==> src/rtl/seq_controller_ws.sv <==
// Eight-phase accumulator-CPU sequencer: fetch, decode, operand, ALU, store.
// Ports: clk, rst, opcode, zero, mem_ready, resume -> controls, phase, stall, instr_count.
module seq_controller_ws #(
  parameter int OPW  = 3,
  parameter int CNTW = 16
) (
  input  logic            clk,
  input  logic            rst,
  input  logic [OPW-1:0]  opcode,
  input  logic            zero,
  input  logic            mem_ready,
  input  logic            resume,
  output logic            memrd,
  output logic            memwr,
  output logic            loadir,
  output logic            incpc,
  output logic            loadac,
  output logic            loadpc,
  output logic            halt,
  output logic [2:0]      phase,
  output logic            stall,
  output logic [CNTW-1:0] instr_count
);

  typedef enum logic [2:0] {
    INST_ADDR  = 3'd0,
    INST_FETCH = 3'd1,
    INST_LOAD  = 3'd2,
    IDLE       = 3'd3,
    OP_ADDR    = 3'd4,
    OP_FETCH   = 3'd5,
    ALU_OP     = 3'd6,
    STORE      = 3'd7
  } phase_t;

  phase_t          ph;
  logic            halted;
  logic [CNTW-1:0] cnt;

  logic op_hlt, op_skz, op_add, op_and;
  logic op_xor, op_lda, op_sto, op_jmp;
  logic aluop;

  // Full-width compare: wider opcodes outside 0..7 decode to nothing.
  assign op_hlt = (opcode == OPW'(0));
  assign op_skz = (opcode == OPW'(1));
  assign op_add = (opcode == OPW'(2));
  assign op_and = (opcode == OPW'(3));
  assign op_xor = (opcode == OPW'(4));
  assign op_lda = (opcode == OPW'(5));
  assign op_sto = (opcode == OPW'(6));
  assign op_jmp = (opcode == OPW'(7));
  assign aluop  = op_add | op_and | op_xor | op_lda;

  always_comb begin
    memrd  = 1'b0;
    memwr  = 1'b0;
    loadir = 1'b0;
    incpc  = 1'b0;
    loadac = 1'b0;
    loadpc = 1'b0;
    halt   = 1'b0;
    if (halted) begin
      // Resume releases the halt and steps the PC past the HLT.
      halt  = !resume;
      incpc = resume;
    end else begin
      unique case (ph)
        INST_ADDR: ;
        INST_FETCH: memrd = 1'b1;
        INST_LOAD, IDLE: begin
          memrd  = 1'b1;
          loadir = 1'b1;
        end
        OP_ADDR: begin
          incpc = !op_hlt;
          halt  = op_hlt;
        end
        OP_FETCH: memrd = aluop;
        ALU_OP: begin
          memrd  = aluop;
          loadac = aluop;
          incpc  = op_skz & zero;
          loadpc = op_jmp;
        end
        STORE: begin
          memrd  = aluop;
          loadac = aluop;
          loadpc = op_jmp;
          memwr  = op_sto;
        end
        default: ;
      endcase
    end
  end

  always_comb begin
    stall = 1'b0;
    if (!halted && !mem_ready) begin
      stall = (ph == INST_FETCH)
            | ((ph == OP_FETCH) & memrd)
            | ((ph == STORE) & memwr);
    end
  end

  always_ff @(posedge clk) begin
    if (rst) begin
      ph     <= INST_ADDR;
      halted <= 1'b0;
      cnt    <= '0;
    end else if (halted) begin
      if (resume) begin
        halted <= 1'b0;
        ph     <= OP_FETCH;
      end
    end else if (!stall) begin
      if (ph == OP_ADDR && op_hlt) begin
        halted <= 1'b1;
      end else begin
        ph <= phase_t'(ph + 3'd1);
      end
      if (ph == STORE && cnt != {CNTW{1'b1}}) begin
        cnt <= cnt + 1'b1;
      end
    end
  end

  assign phase       = ph;
  assign instr_count = cnt;

endmodule
==> config.mk <==
export PLATFORM = ihp-sg13g2
export DESIGN_NAME = seq_controller_ws
export DESIGN_NICKNAME = d
export VERILOG_FILES = /design/src/rtl/seq_controller_ws.sv
export SDC_FILE = /design/constraint.sdc
export NUM_CORES = 1
export LEC_CHECK = 0
export ABC_AREA = 1
export BUFFER_PORTS_ARGS = -buffer_cell sg13g2_buf_2
export CAP_MARGIN = 25
export CORE_MARGIN = 20
export CORE_UTILIZATION = 42
export CTS_CLUSTER_DIAMETER = 40
export DETAILED_ROUTE_END_ITERATION = 12
export GPL_TIMING_DRIVEN = 0
export HOLD_SLACK_MARGIN = 0.12
export PLACE_DENSITY_LB_ADDON = 0.3
export SYNTH_ARGS = -nofsm -noshare
export SYNTH_HDL_FRONTEND = slang
export SYNTH_SLANG_ARGS = --single-unit
export TNS_END_PERCENT = 30
==> constraint.sdc <==
create_clock -name clk -period 2.5 [get_ports clk]
set_input_delay 0.125 -clock clk [delete_from_list [all_inputs] [get_ports clk]]
set_output_delay 0.125 -clock clk [all_outputs]
set_load 0.01 [all_outputs]
# Word level (Yosys, flattened, before mapping)
# Index checks and enable logic that the tools add are counted.
# Widths: inputs -> output; s select.
totals:
  regBits: 20
  out_inout_bits: 27
op_classes:
  addsub: 2
  eq_ne: 18
  mux: 23
  bitwise_logic: 10
  n_reduce_logical: 14
ops:
  columns: ["operator", "n"]
  rows:
  - ["$eq 3x3->1 const B", 8]
  - ["$mux 1", 17]
  - ["$add 16x1->16 const B", 1]
  - ["$ne 16x16->1 const B", 1]
  - ["$eq 3x2->1 const B", 4]
  - ["$mux 3", 4]
  - ["$eq 3x1->1 const B", 2]
  - ["$reduce_and 3->1", 2]
  - ["$reduce_or 3->1", 2]
  - ["$or 1x1->1", 5]
  - ["$logic_not 1->1", 4]
  - ["$ne 2x2->1 const B", 2]
  - ["$pmux 1 s2", 2]
  - ["$reduce_or 2->1", 2]
  - ["$add 3x1->3 const B", 1]
  - ["$and 1x1->1", 3]
  - ["$logic_and 1x1->1", 3]
  - ["$logic_not 3->1", 1]
  - ["$ne 2x1->1 const B", 1]
  - ["$not 1->1", 2]

# Longest topological paths before layout
depth:
  ltp_word: 12
  mapped_depth: 13
  mapped_depth_nobuf: 13

# Worst setup path before layout
# Ideal clock, no wire load.
synth_path:
  path_type: "register to register"
  from: "reg cnt[1], in the netlist instr_count[1]"
  to: "reg cnt[0], in the netlist instr_count[0]"
  setup_time_ns: 0.121
  arrival_time_ns: 1.156
  required_ns: 2.379
  slack_ns: 1.223
  path_stages_with_launch: 11
  path_buffers: 2
  cell_sequence: "dfrbpq_1 -> nand2_2 -> nor3_2 -> nand4_1 -> nor3_2 -> nand4_1 -> buf_4 -> buf_8 -> nand2_1 -> nand2_1 -> a21oi_2"
synth_between:
  elab_chain_cells: 3
synth_rtl:
  columns: ["element", "line", "rtl"]
  rows:
  - ["start, declared", "38", "logic [CNTW-1:0] cnt;"]
  - ["start signal, assigned", "123", "cnt <= cnt + 1'b1;"]
  - ["$ne 16x16->1", "122", "if (ph == STORE && cnt != {CNTW{1'b1}}) begin"]
  - ["$logic_and 1x1->1", "122", null]
  - ["$reduce_and 3->1 (no source line)", null, null]
# Every way passes these cells.
# A chain may end at the register's enable or synchronous reset.

# Worst setup path after layout
layout_path:
  from: "reg cnt[1], in the netlist instr_count[1]"
  to: "reg cnt[5], in the netlist instr_count[5]"
layout_between:
  elab_chain_cells: 3
  word_cells_on_any_way: 4
  cone_classes: "1 x add/sub; 1 x eq/ne; 2 x reduce/logical"
layout_rtl:
  columns: ["element"]
  rows:
  - ["branches (longest 3 deep; another with $add 16x1->16)"]
# Several ways; the timed one is not identified.

==> results.json <==
{
  "clock_tree_from_tritoncts": "done",
  "clock-root-buffer": "sg13g2_buf_4",
  "number_of_max_fanout_violations_in_the_final_report": 0,
  "netlist.top_cell.by_area": "sg13g2_dfrbpq_1",
  "fraction_of_power_spent_switching_nets_pct": 20.6,
  "postLayoutCellArea_sq_um": 2880,
  "fmaxAchievable_ghz": 0.617,
  "ys_dominant_reg_cell": "sg13g2_dfrbpq_1",
  "critical_path_peak_fanout": 8,
  "synthToLayoutAreaGrowth_pct": 23.6,
  "antenna-diode-count": 0,
  "maxCapViolations": 0,
  "intPower_uw": 568,
  "reg2reg_to": "instr_count[5]",
  "number_of_stages_on_the_worst_hold_path": 4,
  "via_per_inst": 4.87,
  "synth_area_leaders": "sg13g2_dfrbpq_1 42%, sg13g2_nand2_1 9.6%, sg13g2_nor2_1 7.8%",
  "critPathArrivalTime_ns": 1.68,
  "detailedRoute.firstPassIterationCount": 3,
  "hold_bufs_inserted_after_cts": 1,
  "route.detailed.drc": 0,
  "worstSetupEndpointType": "flop",
  "p_seq_share_pct": 65.1,
  "fp.dieArea_sq_um": 13100,
  "grt_antenna_before_repair": 0,
  "grt_util_all_layers_pct": 5.03,
  "chipHeight_um": 115,
  "setup_buffers_after_cts": 0,
  "clk_pin_slew_ns": 0.04,
  "synth.lib_cells_used.distinct": 24,
  "synth.yosys.seq_area_share_pct": 42.0,
  "well_tap_count": 0,
  "layout-drive-gt1-share_pct": 24.1,
  "placement_rows": 19,
  "peak_supply_drop_mv": 2.95,
  "post-synth-top-count-cell": "sg13g2_nand2_1",
  "total_negative_slack_for_setup_checks_ns": 0,
  "reg2reg_depth": 11,
  "power_dens_cells_nw_per_um2": 248,
  "relSlewSlack_pct": 89.5,
  "critical_path_required_ns": 2.56,
  "drtIter0Drc": 31,
  "ios": 35,
  "transition_time_of_the_tightest_slew_check_pin_ns": 0.262,
  "criticalPathCategory": "flop to flop",
  "dp_hpwl_mm": 3.58,
  "syn-instance-count": 180,
  "core_region_area_sq_um": 5310,
  "postSynthAreaPerCell_sq_um": 13.0,
  "io_buffers": 34,
  "mappedNetlistArea_sq_um": 2330,
  "timing.reg2reg.setup_slack_ns": 0.88,
  "synth_warnings": 1,
  "tritoncts_buffer_count": 5,
  "clock-skew-final_ns": 0.00214,
  "hp-class": "input port to flop",
  "post_cts_resize_count": 0,
  "synth.cells.most_frequent": "31 x sg13g2_nand2_1, 25 x sg13g2_nor2_1, 23 x sg13g2_inv_1",
  "finalNetCount": 251,
  "cts.htree.levels": 2,
  "globalplace.congestion": 0.477,
  "vias": 1173,
  "bufs_on_longest_clock_path": 2,
  "worstSkewPairLatency_ns": 0.18,
  "netSwitchingPower_uw": 148,
  "wire_per_inst_um": 18.2,
  "number_of_global_route_vias_before_repair": 1221,
  "postPlaceCellArea_sq_um": 2790,
  "final-setup-viol-count": 0,
  "fin_crit_ns": 1.62,
  "grt_pass1_wl_mm": 7.08,
  "drt-total-wl_mm": 4.39,
  "finalHoldViolations": 0,
  "comb_power_share_pct": 15.1,
  "status": "finished clean",
  "clock_sink_total": 20,
  "report.final.slew_viol_count": 0,
  "synth_seq_cells": 20,
  "rsz_0062_raised_after_global_routing": "no",
  "crit-reg2reg-launch": "instr_count[1]",
  "gr-total-overflow": 0,
  "p_clk_share_pct": 19.7,
  "element_type_at_the_critical_path_start": "flop",
  "layout_worst_path_cycle_share_pct": 64.8,
  "min_delay_src": "resume",
  "yosysTopAreaCellShare_pct": 42.0,
  "p_leak_uw": 0.156,
  "worst_hold_path.endpoint": "halted",
  "drt.antenna.violating_nets": 0,
  "dieWidth_um": 115,
  "grt_max_degree": 9,
  "start_util_pct": 44.0
}
worst max-delay path by stage:
stage / cells past startpoint / slack [ns] / to / startpoint
after floorplan: 10 / 1.22 / instr_count[0] / instr_count[1]
after global placement: 10 / 1.10 / instr_count[5] / instr_count[1]
final: 11 / 0.88 / instr_count[5] / instr_count[1]
after CTS: 11 / 0.89 / instr_count[5] / instr_count[1]
after detailed placement: 11 / 0.91 / instr_count[5] / instr_count[1]
after global routing: 11 / 0.76 / instr_count[1] / instr_count[1]
flip-flops by register name, indices dropped and copies added (netlist names):
register	flops
instr_count	16
phase	3
halted	1
through the flow:
| step | util (%) | std cells | total power [uW] | setup slack, ns | hold WS, ns |
|---|---|---|---|---|---|
| floorplan | - | 199 | 534 | 1.22 | 0.178 |
| global placement | 52.4 | 233 | 579 | 1.10 | 0.304 |
| detailed placement | 52.6 | 235 | 581 | 0.906 | 0.306 |
| CTS | 54.3 | 241 | 726 | 0.892 | 0.200 |
| global route | 54.3 | 241 | 752 | 0.761 | 0.244 |
| finish | 54.3 | 241 | 716 | 0.879 | 0.213 |
power by group through the flow:
stage                     clock network (uW)  registers [uW]  logic, uW
final                                    141             466        108
after global routing                     161             468        123
after CTS                                149             467        110
after detailed placement                   0             472        109
after global placement                     0             472        108
after floorplan                            0             470       63.8
critical path, stage by stage (launching register included):
cell and delay (ns):
sg13g2_dfrbpq_1 0.22, sg13g2_nand2_2 0.09, sg13g2_nor3_2 0.12, sg13g2_nand4_1 0.26
sg13g2_nor3_2 0.15, sg13g2_nand4_1 0.13, sg13g2_buf_4 0.13, sg13g2_buf_8 0.08
sg13g2_buf_1 0.13, sg13g2_nand2_1 0.06, sg13g2_nand2_1 0.07, sg13g2_a21oi_2 0.06
layer usage:
layer / routed length, um / vias up / track usage (%) / share of wire [%]
Metal3: 1790 / 5 / 7.70 / 41
Metal5: 0 / - / 0 / 0
Metal1: - / 692 / - / -
Metal4: 63 / 0 / 0 / 1.4
Metal2: 2540 / 476 / 13.1 / 58
cells in the final DEF, fill, tap and decap left out, types with 3 or more instances in the layout:
cell / synthesis / layout
sg13g2_a21oi_1: 10 / 10
sg13g2_buf_2: 0 / 34
sg13g2_buf_4: 2 / 7
sg13g2_dfrbpq_1: 20 / 20
sg13g2_inv_1: 23 / 23
sg13g2_inv_2: 4 / 4
sg13g2_nand2_1: 31 / 31
sg13g2_nand2_2: 4 / 4
sg13g2_nand3_1: 14 / 14
sg13g2_nor2_1: 25 / 25
sg13g2_nor2b_1: 10 / 10
sg13g2_nor3_1: 9 / 9
sg13g2_nor3_2: 3 / 3
sg13g2_o21ai_1: 8 / 8
sg13g2_tiehi: 1 / 20
sg13g2_xnor2_1: 3 / 3
kinds of logic (layout without fill, tap and decap cells):
family / Yosys count / after routing / synth area share, %
buffers and inverters: 30 / 72 / 8.86
other: 1 / 20 / 0.311
XOR/XNOR: 3 / 3 / 1.87
AO/OA/AOI/OAI: 20 / 20 / 8.24
AND/OR/NAND/NOR: 106 / 106 / 38.7
flip-flops: 20 / 20 / 42.0
final cells by class:
| class | instances | area [sq um] |
|---|---|---|
| clock buffers | 5 | 72.6 |
| plain buffers | 3 | 52.6 |
| flip-flops and latches | 20 | 980 |
| repair buffers | 37 | 339 |
| tie cells | 20 | 145 |
| inverters | 27 | 154 |
| fillers | 345 | 2430 |
| multi-input cells | 129 | 1140 |
No activity file was read; power rests on OpenSTA's default activity.
